--- src/rtl/imem_loader.sv ---
// Instruction-memory loader: receives a byte stream made of a 32-bit big-endian word count
// followed by big-endian data words, and writes each word to consecutive addresses
// starting at BASE_ADDR. The CPU is held until the load completes.
// Optional feature: define IMEM_LOADER_CHECKSUM_EN to add a trailing XOR checksum byte
// and the err_checksum port.
module imem_loader #(
    parameter logic [31:0] BASE_ADDR = 32'h0000_0000,
    parameter int unsigned MAX_WORDS = 256
) (
    input  logic        clock,
    input  logic        reset_n,
    input  logic        start,
    input  logic        byte_valid,
    input  logic [7:0]  byte_data,
    output logic        byte_ready,
    output logic        write_enabled,
    output logic [31:0] input_address,
    output logic [31:0] input_data,
    output logic        cpu_hold,
    output logic        done,
    output logic        err_length
`ifdef IMEM_LOADER_CHECKSUM_EN
    ,
    output logic        err_checksum
`endif
);

`ifdef IMEM_LOADER_CHECKSUM_EN
    typedef enum logic [2:0] {
        StIdle, StLen, StData, StWrite, StCksum, StDone
    } state_e;
`else
    typedef enum logic [2:0] {
        StIdle, StLen, StData, StWrite, StDone
    } state_e;
`endif

    state_e      state_q, state_d;
    state_e      final_st;
    logic [1:0]  byte_cnt_q, byte_cnt_d;
    logic [31:0] cnt_q, cnt_d;
    logic [31:0] data_q, data_d;
    logic [31:0] addr_q, addr_d;
    logic        err_length_q, err_length_d;
    logic        byte_fire;
    logic [31:0] len_next;
`ifdef IMEM_LOADER_CHECKSUM_EN
    logic [7:0]  xor_q, xor_d;
    logic        err_checksum_q, err_checksum_d;
`endif

    // State-decoded outputs
    always_comb begin
        byte_ready    = (state_q == StLen) || (state_q == StData);
`ifdef IMEM_LOADER_CHECKSUM_EN
        byte_ready    = byte_ready || (state_q == StCksum);
        final_st      = StCksum;
`else
        final_st      = StDone;
`endif
        write_enabled = (state_q == StWrite);
        cpu_hold      = (state_q != StDone);
        done          = (state_q == StDone);
        byte_fire     = byte_valid && byte_ready;
        len_next      = {cnt_q[23:0], byte_data};
    end

    assign input_address = addr_q;
    assign input_data    = data_q;
    assign err_length    = err_length_q;
`ifdef IMEM_LOADER_CHECKSUM_EN
    assign err_checksum  = err_checksum_q;
`endif

    // Next-state logic: header/word assembly, write sequencing, error flags
    always_comb begin
        state_d      = state_q;
        byte_cnt_d   = byte_cnt_q;
        cnt_d        = cnt_q;
        data_d       = data_q;
        addr_d       = addr_q;
        err_length_d = err_length_q;
`ifdef IMEM_LOADER_CHECKSUM_EN
        xor_d          = xor_q;
        err_checksum_d = err_checksum_q;
`endif
        unique case (state_q)
            StIdle, StDone: begin
                if (start) begin
                    state_d      = StLen;
                    byte_cnt_d   = 2'd0;
                    cnt_d        = 32'd0;
                    addr_d       = BASE_ADDR;
                    err_length_d = 1'b0;
`ifdef IMEM_LOADER_CHECKSUM_EN
                    xor_d          = 8'd0;
                    err_checksum_d = 1'b0;
`endif
                end
            end
            StLen: begin
                if (byte_fire) begin
                    cnt_d      = len_next;
                    byte_cnt_d = byte_cnt_q + 2'd1;
                    if (byte_cnt_q == 2'd3) begin
                        if (len_next == 32'd0) begin
                            state_d = final_st;
                        end else if (len_next > 32'(MAX_WORDS)) begin
                            err_length_d = 1'b1;
                            state_d      = StDone;
                        end else begin
                            state_d = StData;
                        end
                    end
                end
            end
            StData: begin
                if (byte_fire) begin
                    data_d     = {data_q[23:0], byte_data};
                    byte_cnt_d = byte_cnt_q + 2'd1;
`ifdef IMEM_LOADER_CHECKSUM_EN
                    xor_d      = xor_q ^ byte_data;
`endif
                    if (byte_cnt_q == 2'd3) begin
                        state_d = StWrite;
                    end
                end
            end
            StWrite: begin
                addr_d = addr_q + 32'd4;
                cnt_d  = cnt_q - 32'd1;
                state_d = (cnt_q == 32'd1) ? final_st : StData;
            end
`ifdef IMEM_LOADER_CHECKSUM_EN
            StCksum: begin
                if (byte_fire) begin
                    err_checksum_d = (byte_data != xor_q);
                    state_d        = StDone;
                end
            end
`endif
            default: state_d = StIdle;
        endcase
    end

    // State registers with asynchronous active-low reset
    always_ff @(posedge clock or negedge reset_n) begin
        if (!reset_n) begin
            state_q      <= StIdle;
            byte_cnt_q   <= 2'd0;
            cnt_q        <= 32'd0;
            data_q       <= 32'd0;
            addr_q       <= BASE_ADDR;
            err_length_q <= 1'b0;
`ifdef IMEM_LOADER_CHECKSUM_EN
            xor_q          <= 8'd0;
            err_checksum_q <= 1'b0;
`endif
        end else begin
            state_q      <= state_d;
            byte_cnt_q   <= byte_cnt_d;
            cnt_q        <= cnt_d;
            data_q       <= data_d;
            addr_q       <= addr_d;
            err_length_q <= err_length_d;
`ifdef IMEM_LOADER_CHECKSUM_EN
            xor_q          <= xor_d;
            err_checksum_q <= err_checksum_d;
`endif
        end
    end

endmodule

--- config.mk ---
export PLATFORM = ihp-sg13g2
export DESIGN_NAME = imem_loader
export DESIGN_NICKNAME = d
export VERILOG_FILES = /design/src/rtl/imem_loader.sv
export SDC_FILE = /design/constraint.sdc
export NUM_CORES = 1
export LEC_CHECK = 0
export BUFFER_PORTS_ARGS = -buffer_cell sg13g2_buf_2
export CAP_MARGIN = 20
export CORE_MARGIN = 25
export CORE_UTILIZATION = 25
export CTS_CLUSTER_DIAMETER = 30
export DETAILED_ROUTE_END_ITERATION = 16
export PLACE_DENSITY = 0.52
export SLEW_MARGIN = 20
export SYNTH_ARGS = -nofsm -noshare
export SYNTH_HDL_FRONTEND = slang
export SYNTH_SLANG_ARGS = --single-unit
--- constraint.sdc ---
create_clock -name clock -period 1.29 [get_ports clock]
set_input_delay 0.129 -clock clock [delete_from_list [all_inputs] [get_ports clock]]
set_output_delay 0.129 -clock clock [all_outputs]
set_load 0.05 [all_outputs]
* After elaboration in Yosys (flattened, before gate mapping) *
Cells that the tools add are included.
Widths: inputs -> output; s select.

word-level totals
  output and inout port bits = 69
  input port bits = 12
  register bits = 102
  word-level logic and storage cells = 63

cells by class
  magnitude comparators = 1
  muxes and demuxes = 22
  add/subtract/negate cells = 3
  reduce and logical (&&, ||, !) cells = 16
  eq/ne operators = 15

operators by type and width
  cell                   number
  $pmux 32 s3            1
  $mux 32                2
  $pmux 32 s2            1
  $add 32x3->32 const B  1
  $eq 32x1->1 const B    1
  $gt 32x9->1 const B    1
  $logic_not 32->1       1
  $sub 32x1->32 const B  1
  $mux 3                 8
  $pmux 3 s4             1
  $ne 2x1->1 const B     4
  $ne 2x2->1 const B     4
  $eq 3x2->1 const B     2
  $reduce_and 3->1       2
  $reduce_and 6->1       1
  $reduce_bool 2->1      3
  $mux 1                 5
  $reduce_and 5->1       1
  $mux 2                 2
  $pmux 2 s2             1
  $reduce_and 2->1       2
  $reduce_or 2->1        2
  $eq 3x1->1 const B     1
  $eq 3x3->1 const B     1
  other kinds (8)        8

* Depth between registers and ports, before layout *
Gate-level depths: netlist of run 1.

  depth in word-level cells = 6
  depth in mapped cells = 8
  gate-level depth less buffers = 5

* Least setup slack after synthesis of run 1 *
No wires, ideal clock.

  path kind = register to register
  start = reg addr_q[2] (netlist: input_address[2])
  end = reg addr_q[19] (netlist: input_address[19])
  cell stages (with the launch flop) = 9
  path buffers = 3
  data arrival time = 1.347 ns
  data required time = 1.169 ns
  setup time = 0.121 ns
  period minus slack after synthesis = 1.469 ns
  path slack = -0.179 ns
  cells stage by stage = dfrbpq_1 > buf_8 > nand4_1 > buf_2 > nor4_2 > buf_4 > nand4_1 > and3_1 > or3_1

on the way
  longest elaborated chain between the ends = 2

RTL lines
  element                 RTL line  RTL
  start, declared         43        logic [31:0] addr_q, addr_d;
  start signal, assigned  164       addr_q <= addr_d;
  $add 32x3->32           130       addr_d = addr_q + 32'd4;
  $pmux 32 s2             87        unique case (state_q)

No other way between the ends.
A chain may end at the register's enable or synchronous reset.

* Worst setup path after layout of run 1 *
  start = reg state_q[0]
  end = out done

on the way
  longest elaborated chain between the ends = 1

RTL lines
  element                 RTL line  RTL
  start, declared         38        state_e state_q, state_d;
  start signal, assigned  149       state_q <= StIdle;
  start signal, assigned  160       state_q <= state_d;
  $eq 3x3->1              63        done = (state_q == StDone);
  end, declared           20        output logic done,

No other way between the ends.

==> impl_results.md, run 1 <==
- Status: finished, violations left
- Failing checks: max-fanout violations
- Share of cells above drive strength 1: between 20% and 30%
- Pwr/cell area: between 1000 and 1500 nW/um^2
- CTS buffer count: 17
- Hold Slack: 0.0371 ns
- Leading cell type in the layout, fill and taps excluded: buf_2
- Commonest cells after routing, fill and taps aside: 114 x buf_2, 103 x buf_1, 81 x dfrbpq_1
- Fin crit share: 94.8%
- Largest net degree at the start of global routing: 17
- Total grt overflow: 0
- Filler Cells Inserted: 2608
- Routed Antenna Nets: 0
- Kind of critical path: flip-flop to primary output
- Final Instance Area: ~13000 um^2
- Worst-path maximum fanout: 6
- Final hold vios: 0
- Sequential Area: 4930 um^2
- Routed length on Metal3: 10.5 mm
- Yosys cell types: 34
- Mean Syn Cell Area: 16.7 um^2
- Hold-fix buffers at CTS: 0
- Die W: 250 um
- Core Region: around 40000 um^2
- Critical Path Start Type: flip-flop
- Root Buffer: buf_8
- Standby leakage power: 1.73 uW
- Vias in the first global route: between 5000 and 6000
- Crit path capture type: primary output
- Clock Pin Slew Worst Setup and Hold Paths: 0.03 ns
- First-pass GRT wire length: between 30 and 40 mm
- Setup TNS: 0 ns
- Post-DP Area: 11500 um^2
- CP Data Arrival Time: 1.09 ns
- Slew margin rel.: 88.9%
- Via density per instance: 6.38
- Min Clock Period, post-route: 1.22 ns
- Initial antenna violation count: 0
- I/O Buffers: 78
- Max-Cap Viols: 0
- Chip height: 250 um
- Fin util: 32.2%
- # Taps: 0
- Row count: 52
- Post-DP HPWL: 17.9 mm
- WL per Instance: ~28 um
- Area of the multi-input gates: about 4500 um^2
- VDD IR max: 0.0121 V
- Wire length on Metal4: 617 um
- Worst endpoint required time: 1.16 ns
- Final Skew: 0.00566 ns
- Gate Count Post-Synth: 601
- Final Max Slew Viols: 0
- Worst slew pin tran: 0.278 ns
- Maximum clock rate: 818 MHz
- Nets@finish: approximately 810
- Vias: 5198
- DRT Metal2 WL: 12.0 mm
- Drt total wl: 23.1 mm
- Initial DRC Count: around 330
- # IOs: 81
- GP Congestion: 0.507
- Area delta synth->final: 25.8%
- Die ar.: about 63000 um^2
- CTS sink cnt: 100
- Most used DFF post-synth: dfrbpq_1
- Warnings, synthesis: 1
- TritonCTS clock tree: done
- Synthesized cell area: 10000 um^2
- HP Class: input pin to flip-flop
- Htree depth: 4
- Max-fanout violation count: 1
- DR DRC count: 0
- Clock buffer depth: 2
- Detailed Routing Iterations Pass 1: 5
- Initial Util: 25.6%
- Skew-Pair Late Insertion Delay: about 0.3 ns
- All-Layer GR Usage: 4.91%
- Number of synthesized register bits: 100
- Antenna cells: 0
- Sequential share of the synthesized area: 48.9%
- Endpoints failing setup: 0
[worst paths after layout]
path / startpoint / end / slack [ns] / cells after the start
max: state_q[0] / done / 0.07 / 6
min: start / err_length / 0.04 / 2
max reg2reg: cnt_q[2] / cnt_q[27] / 0.07 / 6
min reg2reg: cnt_q[25] / cnt_q[25] / 0.30 / 2
max in group asynchronous: reset_n / cnt_q[12] / 0.78 / 3
min in group asynchronous: reset_n / input_address[23] / 0.11 / 1
[logic make-up (layout without fill, tap and decap cells)]
logic type | Yosys count | in the layout | share of synthesized area (%)
AND/OR/NAND/NOR | 245 | 245 | 23.5
AO/OA/AOI/OAI | 140 | 140 | 13.6
XOR/XNOR | 2 | 2 | 0.290
multiplexers | 37 | 37 | 6.71
other | 1 | 2 | 0.0725
buffers and inverters | 76 | 289 | 6.87
flip-flops | 100 | 100 | 48.9
[metrics by stage]
step                      setup WS, ns  power [uW]  cells
after global routing           -0.0381       13600    815
after global placement         -0.0303        9880    769
after floorplan               -0.00266        8520    602
after detailed placement       -0.0211        9850    770
final                           0.0675       12900    815
after CTS                      -0.0337       12800    808
[sequential cells by signal (all words and copies together) (netlist names)]
signal         flops
byte_cnt_q         2
cnt_q             32
err_length         1
input_address     30
input_data        32
state_q            3
[cell type report]
cell class                      count  share of cell area (%)
Clock buffer                       20                    6.12
Clock inverter                     12                   0.519
Inverter                           21                   0.908
Multi-Input combinational cell    424                    35.7
Sequential cell                   100                    39.2
Tie cell                            2                   0.115
Timing Repair Buffer              236                    17.4
[cell usage after synthesis, drive strengths merged (5+ instances only)]
master  count  area (um^2)
nor3       21          198
buf        55          573
nor4       22          294
and2       14          127
inv        21          114
nor2       35          261
nand4      21          229
mux2       37          671
dfrbpq    100         4900
or2         8         72.6
a21o        9          114
nor2b       5         45.4
nand3b      5         63.5
nand2      43          316
o21ai      74          671
a21oi      27          245
or3        10          127
or4         6         88.9
nand3      44          399
a22oi      28          304
[worst max-delay path, cell delays in order, from the launching register on]
cell	delay (ns)
dfrbpq_2	0.20
buf_1	0.11
nor2_2	0.11
buf_2	0.13
nand2_2	0.08
inv_1	0.04
buf_4	0.12
[per-layer routing]
layer | GRT usage (%) | vias to the layer above | part of all wire, %
Metal5 | 0 | - | 0
Metal4 | 0 | 0 | 2.7
Metal3 | 8.06 | 98 | 45
Metal2 | 12.0 | 2443 | 52
Metal1 | - | 2657 | -
[repair_timing]
action / in CTS / in global routing
setup buffers: 6 / 10
setup endpoints to repair: 8 / 68
pin swaps: 4 / 23
resized for setup: 11 / 32
[power breakdown]
group / internal (uW) / total [uW] / switching, uW
clock network: 1910 / 2890 / 976
registers: 5210 / 5570 / 359
logic: 1710 / 4430 / 2710
total: 8840 / 12900 / 4050
Power figures use the tool's default switching activity.
==> inputs of run 2 (changes only) <==
CELL_PAD_IN_SITES_DETAIL_PLACEMENT = 1   (was default)
CELL_PAD_IN_SITES_GLOBAL_PLACEMENT = 2   (was default)
PLACE_DENSITY = 0.67   (was 0.52)
==> run 2 against run 1 <==
  * Clock skew rose by 0.0025 ns
  * Maximum frequency fell by 4.1%
  * Sequential share of layout area fell by 1.4 points
  * Via count rose by 4.1%
  * Largest power group unchanged
  * First-iteration DRC count fell by 58%
  * Power rose by 2.9%
  * Sequential power barely moved
  * Worst hold slack improved by 0.0063 ns
  * The run still ends with max-fanout violations unresolved
  * Combinational power rose by 8.1%
  * Global-route usage rose by 0.65 points
  * Wire length rose by 13%
  * Setup slack got worse by 0.052 ns
==> impl_results.md, run 2 (synthesis results as in run 1) <==
- Initial antenna violation count: 0 (unchanged)
- Detailed Routing Iterations Pass 1: 4 (was 5)
- Final hold vios: 0 (unchanged)
- Area delta synth->final: 30.5% (was 25.8%)
- NetSw: 4240 uW (was 4050 uW)
- Comb pwr share: 36.1% (was 34.3%)
- Power Total: 13300 uW (was 12900 uW)
- Routed Antenna Nets: 0 (unchanged)
- Skew-Pair Late Insertion Delay: 0.30 ns (about the same)
- Ordered cell list for the critical path: or2_1, or4_2, or3_1, buf_1, nor4_2, o21ai_1 (was buf_1, nor2_2, buf_2, nand2_2, inv_1, buf_4)
- Leading cell type in the layout, fill and taps excluded: buf_1 (was buf_2)
- Core Region: 39200 um^2 (unchanged)
- Slowest stage cell, crit path: or4_2 (was dfrbpq_2)
- First-pass GRT wire length: 40.6 mm (was 35.6 mm)
- # IOs: 81 (unchanged)
- Critical Path Start Type: flip-flop (unchanged)
- Largest net degree at the start of global routing: 17 (unchanged)
- # Taps: 0 (unchanged)
- Place WS: -0.0112 ns (was -0.0211 ns)
- Vias: 5412 (was 5198)
- Final Max Slew Viols: 0 (unchanged)
- Hold Slack: 0.0434 ns (was 0.0371 ns)
- Max-Cap Viols: 0 (unchanged)
- TritonCTS clock tree: done (unchanged)
- Chip height: 250 um (unchanged)
- CTS buffer count: 17 (unchanged)
- Clk network pwr share: 22.0% (was 22.4%)
- Htree depth: 4 (unchanged)
- Post-DP HPWL: 19.9 mm (was 17.9 mm)
- Vias in the first global route: 5730 (was 5286)
- Max incr delay on CP: 0.29 ns (was 0.20 ns)
- Fin crit share: 98.8% (was 94.8%)
- Final Skew: 0.00817 ns (was 0.00566 ns)
- I/O Buffers: 78 (unchanged)
- Initial Util: 25.6% (unchanged)
- Max-fanout violation count: 1 (unchanged)
- Standby leakage power: 1.63 uW (was 1.73 uW)
- P_int: 9020 uW (was 8840 uW)
- CP Data Arrival Time: 1.45 ns (was 1.09 ns)
- RSZ-0062 raised after global routing: true
- Sequential power share: 41.9% (was 43.2%)
- Endpoints failing setup: 0 (unchanged)
- Crit path capture type: flip-flop (was primary output)
- DR DRC count: 0 (unchanged)
- Maximum clock rate: 785 MHz (was 818 MHz)
- Row count: 52 (unchanged)
- Failing checks: max-fanout violations (unchanged)
- HP Class: input pin to flip-flop (unchanged)
- Worst endpoint required time: 1.47 ns (was 1.16 ns)
- Drt total wl: 26.3 mm (was 23.1 mm)
- Fin util: 33.4% (was 32.2%)
- Pwr/cell area: 1020 nW/um^2 (about the same)
- Slew margin rel.: 87.5% (was 88.9%)
- All-Layer GR Usage: 5.56% (was 4.91%)
- WL per Instance: 30.7 um (was 28.4 um)
- Antenna cells: 0 (unchanged)
- GP Congestion: 0.534 (was 0.507)
- Kind of critical path: flip-flop to flip-flop (was flip-flop to primary output)
- VDD IR max: 0.0226 V (was 0.0121 V)
- Setup TNS: 0 ns (unchanged)
- Worst slew pin tran: 0.313 ns (was 0.278 ns)
- Min Clock Period, post-route: 1.27 ns (was 1.22 ns)
- Total grt overflow: 0 (unchanged)
- Sw Ratio: 32.0% (was 31.4%)
- CTS sink cnt: 100 (unchanged)
- Status: finished, violations left (unchanged)
- Commonest cells after routing, fill and taps aside: 126 x buf_1, 118 x buf_2, 80 x dfrbpq_1 (was 114 x buf_2, 103 x buf_1, 81 x dfrbpq_1)
- Share of cells above drive strength 1: 25.2% (was 23.9%)
- Nets@finish: 855 (was 814)
- Initial DRC Count: 139 (was 331)
- Worst-path maximum fanout: 5 (was 6)
- Clock Pin Slew Worst Setup and Hold Paths: 0.03 ns (about the same)
- Clock buffer depth: 2 (unchanged)
- Root Buffer: buf_8 (unchanged)
- Via density per instance: 6.32 (was 6.38)
- Setup ws final: 0.0155 ns (was 0.0675 ns)
- Die W: 250 um (unchanged)
- Die ar.: 62600 um^2 (unchanged)
-- run 2: cell count changes in the layout (fill, tap and decap cells not counted), sizes merged --
cell / before / now
dlygate4sd3: 0 / 4
buf: 256 / 293
-- run 2: power by group through the flow --
stage | combinational (uW) | clock [uW] | sequential (uW)
after floorplan | 2490 | 0 | 6030
final | 4790 | 2920 | 5560
after global placement | 4400 | 0 | 5560
after global routing | 5250 | 3110 | 5630
after CTS | 4530 | 2980 | 5550
after detailed placement | 4460 | 0 | 5590
-- run 2: path summary, 6_finish.rpt --
check	startpoint	endpoint	slack, ns	cells past startpoint
worst max-delay path	cnt_q[22]	cnt_q[30]	0.02	6
worst min-delay path	start	err_length	0.04	2
worst max register to register	cnt_q[22]	cnt_q[30]	0.02	6
worst min register to register	err_length	err_length	0.29	2
max in group asynchronous	reset_n	input_data[26]	0.72	3
min in group asynchronous	reset_n	cnt_q[18]	0.14	1
-- run 2: critical path: cells and delay by family (launching register included) --
family	cells	cell delay [ns]
flip-flops	1	0.23
AO/OA/AOI/OAI	1	0.08
buffers and inverters	1	0.10
AND/OR/NAND/NOR	4	0.75
-- run 2: metrics by stage --
| stage | instances | cell area, um^2 |
|---|---|---|
| floorplan | 602 | 10100 |
| global placement | 782 | 11600 |
| detailed placement | 782 | 11600 |
| CTS | 828 | 12600 |
| global route | 856 | 13100 |
| finish | 856 | 13100 |
-- run 2: routing by layer --
layer / wire, um / up-vias / GRT usage (%)
Metal1: - / 2752 / -
Metal2: 13800 / 2585 / 13.3
Metal3: 12200 / 75 / 9.32
Metal4: 299 / 0 / 0.0209
Metal5: 0 / - / 0
-- run 2: repair_timing --
item,CTS,global route
endpoints found under the hold margin,4,0
resized for setup,17,45
pin swaps,6,33
setup endpoints to repair,15,47
setup buffers,10,29
hold buffers,4,0
-- run 2: cell type report --
type	instances	area [um^2]
clock inverter	12	65.3
tie	2	14.5
inverter	21	116
clock buffer	20	771
timing repair buffer	277	2630
sequential	100	4940
fill	2826	26100
multi-input combinational	424	4530
==> inputs of run 3 (changes only) <==
CTS_BUF_LIST = sg13g2_buf_2 sg13g2_buf_4 sg13g2_buf_8   (was default)
==> run 3 against run 2 <==
  * The flow finishes with violations (max-fanout violations, negative setup slack)
  * Clock power decreased by 35%
  * First-iteration DRC count increased by 10%
  * Wire length decreased by 0.91%
  * Worst hold slack improved by 0.060 ns
  * Die area unchanged
  * Non-clock buffer count decreased by 14
  * Critical endpoint is now input_address[29]
==> impl_results.md, run 3 (synthesis results as in run 1) <==
- Initial DRC Count: 153 (was 139)
- Clock Pin Slew Worst Setup and Hold Paths: 0.03 ns (about the same)
- Post-DP Area: 11600 um^2 (unchanged)
- WL per Instance: 30.9 um (was 30.7 um)
- Die W: 250 um (unchanged)
- Max-Cap Viols: 0 (unchanged)
- Power Total: 12100 uW (was 13300 uW)
- # IOs: 81 (unchanged)
- Post-DP HPWL: 19.9 mm (unchanged)
- Skew-Pair Late Insertion Delay: 0.24 ns (was 0.30 ns)
- Routed Antenna Nets: 0 (unchanged)
- Pwr/cell area: 970 nW/um^2 (was 1020 nW/um^2)
- Via density per instance: 6.31 (was 6.32)
- Area delta synth->final: 25.0% (was 30.5%)
- Max incr delay on CP: 0.18 ns (was 0.29 ns)
- Chip height: 250 um (unchanged)
- HP Class: input pin to flip-flop (unchanged)
- Maximum clock rate: 767 MHz (was 785 MHz)
- Hold path startpoint: start (unchanged)
- Htree depth: 4 (unchanged)
- Initial antenna violation count: 0 (unchanged)
- GP Congestion: 0.534 (unchanged)
- Commonest cells after routing, fill and taps aside: 123 x buf_1, 117 x buf_2, 78 x dfrbpq_1 (was 126 x buf_1, 118 x buf_2, 80 x dfrbpq_1)
- Filler Cells Inserted: 2847 (was 2826)
- Root Buffer: buf_8 (unchanged)
- Grt Metal3 use: 9.41% (was 9.32%)
- Largest net degree at the start of global routing: 17 (unchanged)
- Antenna cells: 0 (unchanged)
- Worst slew pin tran: 0.316 ns (was 0.313 ns)
- CTS sink cnt: 100 (unchanged)
- FF-to-FF End: input_address[29] (was cnt_q[30])
- Kind of critical path: flip-flop to flip-flop (unchanged)
- Row count: 52 (unchanged)
- Max-fanout violation count: 1 (unchanged)
- Worst endpoint required time: 1.40 ns (was 1.47 ns)
- Worst-path maximum fanout: 6 (was 5)
- Setup TNS: -0.0132 ns (was 0 ns)
- RR Startpoint: input_address[5] (was cnt_q[22])
- Failing checks: max-fanout violations, negative setup slack (was max-fanout violations)
- Die ar.: 62600 um^2 (unchanged)
- Slowest stage cell, crit path: dfrbpq_2 (was or4_2)
- Grt peak-use layer: Metal2 (unchanged)
- # Taps: 0 (unchanged)
- Place WS: -0.0112 ns (unchanged)
- Sequential Area: 4940 um^2 (about the same)
- CP Data Arrival Time: 1.42 ns (was 1.45 ns)
- Area of the multi-input gates: 4510 um^2 (was 4530 um^2)
- CTS buffer count: 17 (unchanged)
- All-Layer GR Usage: 5.49% (was 5.56%)
- Vias: 5314 (was 5412)
- Nets@finish: 841 (was 855)
- Reg2Reg Setup Slack: -0.01 ns (was 0.02 ns)
- Slew margin rel.: 87.4% (was 87.5%)
- Core Region: 39200 um^2 (unchanged)
- Detailed Routing Iterations Pass 1: 4 (unchanged)
- Crit path capture type: flip-flop (unchanged)
- Vias in the first global route: 5673 (was 5730)
- Endpoints failing setup: 1 (was 0)
- I/O Buffers: 78 (unchanged)
- First-pass GRT wire length: 40.1 mm (was 40.6 mm)
- Clock buffer depth: 2 (unchanged)
- Final hold vios: 0 (unchanged)
- Final Max Slew Viols: 0 (unchanged)
- TritonCTS clock tree: done (unchanged)
- VDD IR max: 0.0155 V (was 0.0226 V)
- Hold-fix buffers at CTS: 0 (was 4)
- Fin crit share: 101% (was 98.8%)
- Final Instance Area: 12500 um^2 (was 13100 um^2)
- Setup ws final: -0.0132 ns (was 0.0155 ns)
- DR DRC count: 0 (unchanged)
- Min Clock Period, post-route: 1.30 ns (was 1.27 ns)
- Leading cell type in the layout, fill and taps excluded: buf_1 (unchanged)
- Status: finished, violations left (unchanged)
- Ordered cell list for the critical path: nand4_1, buf_2, nor4_2, buf_2, nand4_1, buf_2, o21ai_1, o21ai_1 (was or2_1, or4_2, or3_1, buf_1, nor4_2, o21ai_1)
- Worst Hold Path Cells: 2 (unchanged)
- Reg2reg path depth: 8 (was 6)
- Initial Util: 25.6% (unchanged)
- Min-Delay Endpoint: err_length (unchanged)
- Metal4 usage: 0.0279% (was 0.0209%)
- RSZ-0062 raised after global routing: true (unchanged)
- Final Skew: 0.0118 ns (was 0.00817 ns)
- Critical Path Start Type: flip-flop (unchanged)
- Drt total wl: 26.0 mm (was 26.3 mm)
- Share of cells above drive strength 1: 24.8% (was 25.2%)
- Standby leakage power: 1.66 uW (was 1.63 uW)
- Metal2 Use GR: 12.9% (was 13.3%)
- Crit path top cell by count: buf_2
- Total grt overflow: 0 (unchanged)
## run 3: changes by cell type in the layout (fill, tap and decap cells not counted), moves of 2 or more
| cell | previous run | this run |
|---|---|---|
| buf_4 | 17 | 11 |
| buf_16 | 16 | 0 |
| nor2b_1 | 3 | 5 |
| buf_8 | 16 | 32 |
| buf_1 | 126 | 123 |
| dfrbpq_2 | 20 | 22 |
| dfrbpq_1 | 80 | 78 |
| nor2b_2 | 2 | 0 |
| dlygate4sd3_1 | 4 | 0 |
## run 3: area by class of cell
| class | instances | share of cell area [%] |
|---|---|---|
| multi-input cells | 424 | 36.1 |
| tie cells | 2 | 0.116 |
| repair buffers | 263 | 19.5 |
| flip-flops and latches | 100 | 39.5 |
| clock buffers | 20 | 3.42 |
| inverters | 21 | 0.928 |
| clock inverters | 12 | 0.522 |
## run 3: power by group
group          switching (uW)  total (uW)  internal [uW]
Combinational            2890        4700           1810
Sequential                342        5550           5210
Clock                     861        1900           1030
## run 3: worst max-delay path by stage
stage                startpoint                end  slack, ns  depth (start not counted)
6_report       input_address[5]  input_address[29]      -0.01                          8
5_1_grt        input_address[5]  input_address[29]      -0.12                          8
4_1_cts              state_q[2]   input_address[4]      0.002                          7
3_5_place_dp   input_address[9]  input_address[18]      -0.01                          7
3_3_place_gp   input_address[9]  input_address[18]       0.02                          7
2_1_floorplan  input_address[7]  input_address[19]     -0.003                          7
## run 3: routing by layer
layer / wire, um / up-vias
Metal1: - / 2723
Metal2: 13700 / 2536
Metal3: 12100 / 53
Metal4: 210 / 2
Metal5: 7 / -
## run 3: what timing repair did
item                                    CTS  global route
resized for setup                        11            36
setup buffers                             9            20
endpoints found under the setup margin    7            48
endpoints found under the hold margin     0             0
pin swaps                                 4            33
## run 3: metrics by stage
step	hold WS (ns)	std cells	util [%]
final	0.103	842	32.0
after detailed placement	0.289	782	29.5
after global placement	0.282	782	29.5
after floorplan	0.209	602	-
after CTS	0.0803	823	31.1
after global routing	0.0746	842	32.0
## run 3: worst max-delay path: cells and delay by family (launching register included)
| kind | cells | cell delay [ns] |
|---|---|---|
| AND/OR/NAND/NOR | 3 | 0.42 |
| AO/OA/AOI/OAI | 2 | 0.17 |
| flip-flops | 1 | 0.18 |
| buffers and inverters | 3 | 0.40 |
